===== config.mk =====
export PLATFORM = ihp-sg13g2
export DESIGN_NAME = ir_prefetch
export DESIGN_NICKNAME = d
export VERILOG_FILES = /design/src/rtl/ir_prefetch.sv
export SDC_FILE = /design/constraint.sdc
export NUM_CORES = 1
export LEC_CHECK = 0
export BUFFER_PORTS_ARGS = -buffer_cell sg13g2_buf_2
export CAP_MARGIN = 40
export CORE_MARGIN = 20
export CORE_UTILIZATION = 35
export CTS_BUF_LIST = sg13g2_buf_4 sg13g2_buf_8 sg13g2_buf_16
export CTS_CLUSTER_DIAMETER = 30
export CTS_CLUSTER_SIZE = 8
export DETAILED_ROUTE_END_ITERATION = 6
export GPL_TIMING_DRIVEN = 1
export PLACE_DENSITY = 0.61
export SLEW_MARGIN = 20
export SYNTH_ARGS = -nofsm -noshare
export SYNTH_HDL_FRONTEND = slang
export SYNTH_SLANG_ARGS = --single-unit
export TNS_END_PERCENT = 100

===== constraint.sdc =====
create_clock -name clk -period 1 [get_ports clk]
set_input_delay 0.2 -clock clk [delete_from_list [all_inputs] [get_ports clk]]
set_output_delay 0.2 -clock clk [all_outputs]
set_load 0.01 [all_outputs]

===== src/rtl/ir_prefetch.sv =====
// Instruction register fed by a small prefetch queue; multi-beat memory words
// are assembled MSB-first into full instructions before entering the queue.
module ir_prefetch #(
    parameter int MEM_W  = 8,
    parameter int OPC_W  = 3,
    parameter int ADDR_W = 5,
    parameter int DEPTH  = 2,
    localparam int INSTR_W = OPC_W + ADDR_W,
    localparam int BEATS   = (INSTR_W + MEM_W - 1) / MEM_W,
    localparam int CW      = $clog2(DEPTH + 1)
) (
    input  logic              clk,
    input  logic              rst,
    input  logic              flush,
    input  logic [MEM_W-1:0]  mem_data,
    input  logic              mem_valid,
    output logic              mem_ready,
    input  logic              ld_ir,
    output logic [OPC_W-1:0]  opcode,
    output logic [ADDR_W-1:0] address,
    output logic              ir_valid,
    output logic [CW-1:0]     q_count,
    output logic              ld_err
);

    localparam int PW = (DEPTH > 1) ? $clog2(DEPTH) : 1;

    logic [INSTR_W-1:0] fifo [DEPTH];
    logic [PW-1:0]      rd_ptr;
    logic [PW-1:0]      wr_ptr;
    logic [1:0]         beat_cnt;
    logic [INSTR_W-1:0] asm_reg;
    logic [INSTR_W-1:0] asm_next;
    logic               accept;
    logic               last_beat;
    logic               push;
    logic               pop;

    function automatic logic [PW-1:0] next_ptr(input logic [PW-1:0] p);
        return (p == PW'(DEPTH - 1)) ? '0 : p + PW'(1);
    endfunction

    // NOTE: mem_ready looks only at flush and registered state, never at
    // mem_valid, so the handshake cannot form a combinational loop upstream.
    assign mem_ready = !flush && (q_count < CW'(DEPTH));
    assign accept    = mem_valid && mem_ready;
    assign last_beat = (beat_cnt == 2'(BEATS - 1));
    assign push      = accept && last_beat;
    assign pop       = ld_ir && !flush && (q_count != '0);

    // Only the low INSTR_W bits of the beat history can reach the final word.
    assign asm_next  = INSTR_W'({asm_reg, mem_data});

    // NOTE: the queue storage has no reset; q_count and the pointers decide
    // which entries are meaningful, so stale contents are never observed.
    always_ff @(posedge clk) begin
        if (push) begin
            fifo[wr_ptr] <= asm_next;
        end
    end

    always_ff @(posedge clk or posedge rst) begin
        if (rst) begin
            opcode   <= '0;
            address  <= '0;
            ir_valid <= 1'b0;
            ld_err   <= 1'b0;
            q_count  <= '0;
            rd_ptr   <= '0;
            wr_ptr   <= '0;
            beat_cnt <= '0;
            asm_reg  <= '0;
        end else if (flush) begin
            // The executing instruction in the IR survives a flush.
            ld_err   <= 1'b0;
            q_count  <= '0;
            rd_ptr   <= '0;
            wr_ptr   <= '0;
            beat_cnt <= '0;
            asm_reg  <= '0;
        end else begin
            ld_err <= ld_ir && (q_count == '0);

            if (accept) begin
                if (last_beat) begin
                    beat_cnt <= '0;
                    asm_reg  <= '0;
                    wr_ptr   <= next_ptr(wr_ptr);
                end else begin
                    beat_cnt <= beat_cnt + 2'd1;
                    asm_reg  <= asm_next;
                end
            end

            if (pop) begin
                opcode   <= fifo[rd_ptr][INSTR_W-1:ADDR_W];
                address  <= fifo[rd_ptr][ADDR_W-1:0];
                ir_valid <= 1'b1;
                rd_ptr   <= next_ptr(rd_ptr);
            end

            case ({push, pop})
                2'b10:   q_count <= q_count + CW'(1);
                2'b01:   q_count <= q_count - CW'(1);
                default: q_count <= q_count;
            endcase
        end
    end

endmodule


* Word-level counts from Yosys, hierarchy flattened
Memories as Yosys holds them, arrays and structs flattened. A register that Yosys moved wholly into a read port is not among the register bits. Cells that the tools add are included.
Operators by class: reduce and logical (&&, ||, !) cells 16, multiplexer cells 15, order comparisons 1, $add $sub $neg 5, bitwise gates (word level) 1, equality and inequality tests 2
Operators with widths (count):
- 2-to-1 mux 1 bit | 10
- 2-to-1 mux 2 bit | 4
- nonzero test 2 bit | 4
- logical AND 1 bit | 6
- adder 2 x 1 -> 2 bit, second input constant | 2
- logical NOT 2 bit | 2
- case mux 2 bit (2 select lines) | 1
- AND reduction 2 bit | 2
- nonzero test 3 bit | 1
- adder 1 bit, second input constant | 2
- == test 2 x 1 -> 1 bit, second input constant | 1
- == test 2 bit, second input constant | 1
- less-than comparator 2 bit, second input constant | 1
- subtractor 2 x 1 -> 2 bit, second input constant | 1
- logical NOT 1 bit | 1
- NOT 1 bit | 1
Storage, ports and cells: memories 1, input port bits 13, word-level logic and storage cells 47, bits in writable memories 16, bits in registers 8
Memories:
- fifo | depth 2, bits a word 8, rd ports 1, clocked after memory_dff 1, wr ports 1, line 28 | logic [INSTR_W-1:0] fifo [DEPTH];

* Longest topological paths before layout
Gate-level depths: netlist of the first run.
depth in word-level cells 7, depth in mapped cells 5, depth with buffers taken out 3

* Worst setup path before layout of the first run
Ideal clock, no wire load.
path type flip-flop to flip-flop, from register q_count[1], to register rd_ptr, required time 0.878 ns, arrival time 0.769 ns, setup slack 0.109 ns, cell stages (with the launch flop) 6, setup time 0.122 ns, cells stage by stage dfrbpq_1 -> buf_16 -> nor2_1 -> nor3_1 -> buf_2 -> mux2_1
Between the ends: word-level cells in the longest chain between the ends 3
RTL lines:
- from (decl) | line 22 | output logic [CW-1:0] q_count,
- from (signal assigned) | line 103 | 2'b10: q_count <= q_count + CW'(1);
- from (signal assigned) | line 104 | 2'b01: q_count <= q_count - CW'(1);
- from (signal assigned) | line 105 | default: q_count <= q_count;
- nonzero test 2 bit | line 49 | assign pop = ld_ir && !flush && (q_count != '0);
- logical AND 1 bit | line 49
- nonzero test 2 bit (no source line)
- to (signal assigned) | line 99 | rd_ptr <= next_ptr(rd_ptr);
- to (decl) | line 29 | logic [PW-1:0] rd_ptr;
No other way between the ends. A chain may end at the register's enable or synchronous reset.

* Worst setup path after layout of the first run
from register q_count[1], to register opcode[2], read port of fifo
Between the ends: word-level cells in the longest chain between the ends 3
RTL lines:
- nonzero test 2 bit | line 49
- logical AND 1 bit | line 49
- AND reduction 2 bit (no source line)
- to (decl) | line 19 | output logic [OPC_W-1:0] opcode,
No other way between the ends.

==> flow_summary_export.csv, run 1 <==
group,metric,value,unit
global_route,first_global_vias,980,
power_and_ir_drop,power_density,1110,nW/µm²
synth,synth_seq_cells,32,
placed_design,dp_hpwl,3.04,mm
clocking,cts_hold_buffers,0,
timing,final_max_slew_viol_count,0,
global_route,grt_overflow,0,
setup_path,worstPathMaxFanout,6,
power_and_ir_drop,leakage,0.273,µW
clocking,numCtsBuffers,9,
setup_path,reg2reg_from,"q_count[1]$_DFFE_PP0P_",
timing,slew_headroom,92.2,%
routing,vias,849,
synth,synthTopCellsByArea,"dfrbpq_1 60%, mux2_1 23%, buf_16 3.4%, nand2b_1 1.4%, buf_4 1.1%",
global_route,antenna_found_initial,0,
clocking,cts_tree,"built",
cells_and_area,syn_to_final_growth,16.0,%
timing,worstMarginPinSlew,0.196,ns
die,io_pins,26,
setup_path,critPathArrivalTime,0.96,ns
routing,drc,0,
clocking,clk_latency,0.22,ns
power_and_ir_drop,irDropWorstVdd,6.36,mV
synth,avgSynthCellArea,24.9,µm²
synth,yosysTopAreaCell,"dfrbpq_1",
cells_and_area,fillers,442,
clocking,cts_max_level,3,
routing,first_pass_iters,3,
status,status,"finished clean",
die,start_util,36.7,%
timing,fmax,1170,MHz
timing,rsz0062_at_grt,"no",
die,die_area,16100,µm²
cells_and_area,antennaDiodeCount,0,
timing,skew,0.00307,ns
setup_path,cp-end-kind,"flop",
timing,setup-tns-final,0,ns
clocking,cts-root-buf,"buf_4",
global_route,busiest_layer,"Metal2",
global_route,grt_pass1_wl,6.18,mm
setup_path,worstSetupPathType,"flop to flop",
timing,finalHoldViolCount,0,
global_route,grt_util_metal3,5.75,%
timing,drv_fanout,0,
setup_path,worstReg2RegEnd,"opcode[2]$_DFFE_PP0P_",
global_route,grt_use_total,3.68,%
timing,min_period,0.857,ns
flow_run,maxCapViolCount,0,
die,nWellTaps,0,
die,die_height,127,µm
synth,postSynthCellCount,106,
setup_path,cp_slowest_cell,"dfrbpq_1",
die,die_w,127,µm
min_path,hold_class,"input port to flop",
setup_path,r2r_slack,0.14,ns
synth,synth.distinct_cells,25,
die,std_cell_rows,22,
placed_design,placed_cell_area,2930,µm²
routing,wl,3.97,mm
cells_and_area,nNetsFinal,174,
clocking,cts_resized,0,
global_route,use_metal4,0,%
routing,wl_per_cell,25.0,µm
global_route,grt_max_degree,9,
setup_path,crit_path_cell_trace,"nor2_1 > nor3_1 > buf_2 > mux2_1",
setup_path,cp.required,1.10,ns
clocking,clkSlewWorstSetupHoldPaths,0.04,ns
clocking,cts_sinks,32,
routing,vias_per_cell,5.34,
global_route,grtUsagemetal2,9.45,%
power_and_ir_drop,power,3410,µW
synth,syn_area,2630,µm²
setup_path,r2r_cells,4,
placed_design,place_congestion,0.477,
setup_path,cp_slowest_stage_delay,0.22,ns
cells_and_area,drive_above_1_share,25.8,%
die,core,7190,µm²
setup_path,critPathLaunch,"q_count[1]$_DFFE_PP0P_",
routing,first_iter_violations,67,
synth,synth_top_area_share,59.5,%
cells_and_area,fin_area,3060,µm²
placed_design,port_buffers,25,
synth,yosys_warnings,1,
timing,setup_viol,0,
routing,ant_nets,0,
setup_path,start_kind,"flop",
timing,fin_crit_sh,85.7,%
clocking,clockBufferDepth,2,
cells_and_area,utilization,42.6,%
setup_path,crit_end,"opcode[2]$_DFFE_PP0P_",
synth,ys_seq_area_share,59.5,%
clocking,cts_setup_buffers,0,
[report_power, final]
group,switching (µW),internal (µW)
logic,179,324
registers,118,2180
clock network,281,328
total,578,2830
[kinds of logic (layout without fill, tap and decap cells)]
kind of cell    count (synthesis)  in the layout  synth area share (%)
compound gates                  3              3                  1.24
xor+xnor                        1              1                 0.551
buf+inv                        10             48                  5.99
flops                          32             32                  59.5
mux                            34             34                  23.4
other cells                     1             16                 0.275
simple gates                   25             25                  9.02
[stage by stage]
stage	std cells	setup WS, ns	hold slack (ns)
after floorplan	121	0.109	0.287
after global placement	150	0.0544	0.295
after detailed placement	150	0.0501	0.301
after CTS	159	0.115	0.170
after global routing	159	0.0367	0.164
final	159	0.143	0.180
[worst max-delay path, delay by kind of cell, from the launching register on]
kind | cells | cell delay [ns]
buf+inv | 1 | 0.17
simple gates | 2 | 0.19
mux | 1 | 0.18
flops | 1 | 0.22
[worst min-delay path by stage]
| stage | start | endpoint | slack [ns] | cells after the start |
|---|---|---|---|---|
| detailed placement | ir_valid$_DFFE_PP0P_ | ir_valid$_DFFE_PP0P_ | 0.30 | 1 |
| floorplan | wr_ptr$_DFFE_PP0P_ | wr_ptr$_DFFE_PP0P_ | 0.29 | 2 |
| global route | mem_data[7] | fifo[1][7]$_DFFE_PP_ | 0.16 | 2 |
| finish | mem_data[7] | fifo[1][7]$_DFFE_PP_ | 0.18 | 2 |
| CTS | mem_data[7] | fifo[1][7]$_DFFE_PP_ | 0.17 | 2 |
| global placement | ir_valid$_DFFE_PP0P_ | ir_valid$_DFFE_PP0P_ | 0.29 | 1 |
[registers in the layout, indices dropped and copies added (netlist names)]
register,flops
opcode,3
ld_err,1
beat_cnt,2
rd_ptr,1
wr_ptr,1
fifo,16
address,5
ir_valid,1
q_count,2
[placed cells by master (no fill, tap or decap)]
cell type	n
dfrbpq_1	32
nand2_1	1
nand3_1	1
mux2_1	34
nor2b_2	1
nor2b_1	3
buf_1	5
and3_1	1
nand3b_1	1
a21oi_1	1
a221oi_1	1
buf_2	28
nor2_1	4
or2_1	1
nor4_1	2
inv_1	4
buf_4	11
nand2b_1	4
o21ai_1	1
nor3_1	3
xnor2_1	1
nor2_2	1
tiehi	16
nand4_1	2
[Yosys cell counts, drive strengths merged]
cell and n:
or2 1, inv 4, nor2 5, nand3 1, tiehi 1, nor3 3, mux2 34, nand3b 1
nor2b 4, o21ai 1, a21oi 1, dfrbpq 32, and3 1, nand2b 4, nand4 2, buf 6
xnor2 1, nand2 1, nor4 2, a221oi 1
[layout make-up]
cell class / count / area (µm²) / area share [%]
Tie cell: 16 / 116 / 3.80
Multi-Input combinational cell: 63 / 902 / 29.5
Sequential cell: 32 / 1570 / 51.3
Timing Repair Buffer: 35 / 319 / 10.4
Inverter: 4 / 21.8 / 0.712
Clock buffer: 9 / 131 / 4.27
[routing by layer]
layer	wire length [µm]	share of wire (%)	vias up
Metal5	0	0	-
Metal2	2210	56	362
Metal3	1740	44	2
Metal1	-	-	485
Metal4	18	0.45	0
No activity file was read; power rests on OpenSTA's default activity.
==> run 2, diff against run 1 <==
PLACE_DENSITY = 0.57   (was 0.61)
==> flow_summary_export.csv, run 2 (synthesis gave the netlist of run 1 again) <==
group,metric,value,unit
timing,rsz0062_at_grt,"no",
routing,first_pass_iters,4,
min_path,min_from,"mem_data[6]",
clocking,cts_sinks,32,
timing,final_max_slew_viol_count,0,
setup_path,worstSetupPathType,"flop to flop",
cells_and_area,drive_above_1_share,26.6,%
global_route,grt_overflow,0,
setup_path,reg2reg_from,"q_count[0]$_DFFE_PP0P_",
clocking,cts-root-buf,"buf_4",
clocking,clkSlewWorstSetupHoldPaths,0.04,ns
placed_design,dp_hpwl,2.97,mm
cells_and_area,nNetsFinal,173,
die,nWellTaps,0,
power_and_ir_drop,pwr-share-seq,67.1,%
setup_path,start_kind,"flop",
clocking,cts_hold_buffers,0,
placed_design,place_congestion,0.476,
timing,setup_viol,0,
timing,finalHoldViolCount,0,
timing,min_period,0.896,ns
placed_design,port_buffers,25,
cells_and_area,ff_latch_area,1570,µm²
clocking,cts_setup_buffers,0,
timing,hold_ws,0.183,ns
setup_path,cp-end-kind,"flop",
die,core,7190,µm²
setup_path,r2r_slack,0.10,ns
clocking,cts_max_level,3,
setup_path,r2r_cells,4,
power_and_ir_drop,comb_power_share,14.9,%
clocking,cts_resized,0,
timing,setup-tns-final,0,ns
timing,drv_fanout,0,
cells_and_area,regMostFlops,"fifo",
flow_run,maxCapViolCount,0,
routing,ant_nets,0,
routing,vias,875,
die,start_util,36.7,%
cells_and_area,syn_to_final_growth,16.9,%
cells_and_area,antennaDiodeCount,0,
global_route,antenna_found_initial,0,
setup_path,worstReg2RegEnd,"address[3]$_DFFE_PP0P_",
timing,slew_headroom,93.2,%
timing,skew,0.00229,ns
power_and_ir_drop,power_switching,575,µW
cells_and_area,final_common_cell,"mux2_1",
die,std_cell_rows,22,
cells_and_area,largest_reg_flops,16,
power_and_ir_drop,leakage,0.272,µW
global_route,grt_pass1_wl,6.19,mm
routing,vias_per_cell,5.54,
setup_path,worstPathMaxFanout,6,
cells_and_area,reg_top3,"fifo (16), address (5), opcode (3)",
cells_and_area,layout_common_cells,"34 x mux2_1, 32 x dfrbpq_1, 27 x buf_2, 16 x tiehi, 11 x buf_4",
power_and_ir_drop,p_sw_share,16.8,%
clocking,cts_tree,"built",
clocking,clockBufferDepth,2,
power_and_ir_drop,power_density,1110,nW/µm²
power_and_ir_drop,internal_power,2840,µW
die,die_area,16100,µm²
clocking,numCtsBuffers,9,
global_route,grt_use_total,3.74,%
routing,drc,0,
setup_path,critPathArrivalTime,1.00,ns
routing,wl,3.94,mm
min_path,hold_class,"input port to flop",
global_route,first_global_vias,990,
power_and_ir_drop,clockPowerShare,18.0,%
global_route,grt_max_degree,9,
setup_path,cp.required,1.10,ns
clocking,clk_latency,0.22,ns
min_path,hold-path-cell-count,2,
routing,wl_per_cell,24.9,µm
power_and_ir_drop,irDropWorstVdd,8.12,mV
min_path,hold_end,"fifo[1][6]$_DFFE_PP_",
routing,first_iter_violations,35,
cells_and_area,fillers,435,
die,io_pins,26,
timing,worstMarginPinSlew,0.171,ns
status,status,"finished clean",
die,die_height,127,µm
timing,fin_crit_sh,89.6,%
cells_and_area,multi_input_area,902,µm²
timing,fmax,1120,MHz
die,die_w,127,µm
-- run 2: power groups by stage --
stage,clock network [µW],registers (µW),logic [µW]
detailed placement,0,2310,519
global placement,0,2310,521
global route,684,2310,560
CTS,639,2300,524
finish,614,2290,510
floorplan,0,2310,306
-- run 2: through the flow --
step | area [µm²] | util (%) | instances | worst slack [ns] | total power [µW]
floorplan | 2740 | - | 121 | 0.109 | 2620
global placement | 2950 | 41.1 | 149 | 0.0359 | 2830
detailed placement | 2950 | 41.1 | 149 | 0.0424 | 2830
CTS | 3080 | 42.9 | 158 | 0.0817 | 3460
global route | 3080 | 42.9 | 158 | 0.0461 | 3560
finish | 3080 | 42.9 | 158 | 0.104 | 3410
-- run 2: how the worst max path moves through the flow --
stage / startpoint / end / slack (ns)
5_1_grt: q_count[0]$_DFFE_PP0P_ / rd_ptr$_DFFE_PP0P_ / 0.05
6_report: q_count[0]$_DFFE_PP0P_ / address[3]$_DFFE_PP0P_ / 0.10
2_1_floorplan: q_count[1]$_DFFE_PP0P_ / rd_ptr$_DFFE_PP0P_ / 0.11
4_1_cts: q_count[1]$_DFFE_PP0P_ / address[3]$_DFFE_PP0P_ / 0.08
3_5_place_dp: ld_ir / address[3]$_DFFE_PP0P_ / 0.04
3_3_place_gp: ld_ir / address[3]$_DFFE_PP0P_ / 0.04
-- run 2: area by class of cell --
| class | instances | area share, % |
|---|---|---|
| clock buffer | 9 | 4.24 |
| inverter | 4 | 0.707 |
| multi-input combinational | 63 | 29.3 |
| sequential | 32 | 50.9 |
| tie | 16 | 3.77 |
| timing repair buffer | 34 | 11.1 |
-- run 2: layer usage --
metal / wire length (µm) / vias up / track usage [%]
Metal4: 19 / 0 / 0
Metal3: 1830 / 8 / 6.17
Metal1: - / 484 / -
Metal5: 0 / - / 0
Metal2: 2100 / 383 / 9.15
-- run 2: critical path, cell delays in order (launching register included) --
cell and delay [ns]:
dfrbpq_1 0.23, nor2_1 0.05, nor3_1 0.13, buf_2 0.18, mux2_1 0.18
==> run 3, diff against run 2 <==
CTS_BUF_LIST = sg13g2_buf_8   (was sg13g2_buf_4 sg13g2_buf_8 sg13g2_buf_16)
==> flow_summary_export.csv, run 3 (synthesis gave the netlist of run 1 again) <==
group,metric,value,unit
status,status,"finished clean",
timing,min_period,0.882,ns
min_path,hold_class,"input port to flop",
die,die_height,127,µm
routing,vias_per_cell,5.49,
cells_and_area,drive_above_1_share,26.6,%
clocking,cts_max_level,3,
clocking,cts_hold_buffers,0,
routing,wl_per_cell,24.8,µm
timing,setup_viol,0,
cells_and_area,fillers,432,
flow_run,maxCapViolCount,0,
cells_and_area,utilization,44.0,%
timing,worstMarginPinSlew,0.169,ns
cells_and_area,multi_input_area,902,µm²
clocking,numCtsBuffers,9,
setup_path,worstSetupPathType,"flop to flop",
global_route,grt_pass1_wl,6.18,mm
placed_design,dp_hpwl,2.97,mm
placed_design,port_buffers,25,
clocking,cts_setup_buffers,0,
cells_and_area,syn_to_final_growth,20.0,%
setup_path,cp_slowest_cell,"dfrbpq_1",
timing,fin_crit_sh,88.2,%
timing,setup-tns-final,0,ns
global_route,first_global_vias,986,
timing,slew_headroom,93.3,%
global_route,grt_use_total,3.75,%
cells_and_area,layout_common_cells,"34 x mux2_1, 32 x dfrbpq_1, 27 x buf_2, 16 x tiehi, 11 x buf_8",
timing,drv_fanout,0,
die,io_pins,26,
die,nWellTaps,0,
routing,vias,867,
power_and_ir_drop,leakage,0.270,µW
routing,ant_nets,0,
routing,drc,0,
global_route,grt_overflow,0,
global_route,grt_max_degree,9,
timing,fmax,1130,MHz
timing,finalHoldViolCount,0,
setup_path,cp_slowest_stage_delay,0.23,ns
timing,final_max_slew_viol_count,0,
clocking,cts_resized,0,
die,core,7190,µm²
global_route,antenna_found_initial,0,
clocking,clk_latency,0.17,ns
clocking,clkSlewWorstSetupHoldPaths,0.02,ns
setup_path,cp.required,1.05,ns
clocking,cts_sinks,32,
clocking,clockBufferDepth,2,
timing,skew,0.00239,ns
cells_and_area,reg_top3,"fifo (16), address (5), opcode (3)",
cells_and_area,final_common_cell,"mux2_1",
routing,wl,3.92,mm
cells_and_area,largest_reg_flops,16,
cells_and_area,antennaDiodeCount,0,
power_and_ir_drop,irDropWorstVdd,6.44,mV
setup_path,critPathLaunch,"q_count[0]$_DFFE_PP0P_",
die,die_w,127,µm
setup_path,cp-end-kind,"flop",
timing,rsz0062_at_grt,"no",
setup_path,reg2reg_from,"q_count[0]$_DFFE_PP0P_",
placed_design,place_congestion,0.476,
setup_path,start_kind,"flop",
setup_path,crit_path_cell_trace,"nor2_1 > nor3_1 > buf_2 > mux2_1",
min_path,min_from,"mem_data[4]",
die,die_area,16100,µm²
power_and_ir_drop,power_density,1200,nW/µm²
setup_path,worstPathMaxFanout,6,
cells_and_area,ff_latch_area,1570,µm²
die,std_cell_rows,22,
routing,first_iter_violations,42,
clocking,cts-root-buf,"buf_8",
cells_and_area,nNetsFinal,173,
cells_and_area,regMostFlops,"fifo",
die,start_util,36.7,%
routing,first_pass_iters,4,
setup_path,critPathArrivalTime,0.93,ns
setup_path,r2r_slack,0.12,ns
clocking,cts_tree,"built",
run 3: final cells by class:
class / instances / area share, %
Sequential cell: 32 / 49.6
Clock buffer: 9 / 6.71
Tie cell: 16 / 3.67
Multi-Input combinational cell: 63 / 28.5
Timing Repair Buffer: 34 / 10.8
Inverter: 4 / 0.688
run 3: per-layer routing:
metal | routed length, µm | up-vias | track usage, %
Metal1 | - | 485 | -
Metal3 | 1800 | 6 | 5.82
Metal2 | 2090 | 376 | 9.66
Metal5 | 0 | - | 0
Metal4 | 25 | 0 | 0
run 3: stage by stage:
stage | hold WS, ns | total power (µW) | std cells | setup WS [ns] | cell area, µm²
final | 0.232 | 3800 | 158 | 0.118 | 3160
after global routing | 0.221 | 3950 | 158 | 0.0486 | 3160
after CTS | 0.224 | 3850 | 158 | 0.0871 | 3160
after detailed placement | 0.300 | 2830 | 149 | 0.0424 | 2950
after global placement | 0.295 | 2830 | 149 | 0.0359 | 2950
after floorplan | 0.287 | 2620 | 121 | 0.109 | 2740
run 3: final timing paths:
kind	endpoint	cells past startpoint
worst max register to register	address[3]$_DFFE_PP0P_	4
worst min register to register	ir_valid$_DFFE_PP0P_	1
min in group asynchronous	opcode[0]$_DFFE_PP0P_	2
max in group asynchronous	rd_ptr$_DFFE_PP0P_	3
worst min-delay path	fifo[0][4]$_DFFE_PP_	2
worst max-delay path	address[3]$_DFFE_PP0P_	4
run 3: power breakdown:
group,switching [µW],internal (µW)
logic,179,331
clock network,337,658
registers,111,2180
total,628,3170
run 3: worst max-delay path, delay by kind of cell, from the launching register on:
family	cells	cell delay (ns)
flip-flops	1	0.23
buffers and inverters	1	0.18
multiplexers	1	0.18
AND/OR/NAND/NOR	2	0.17
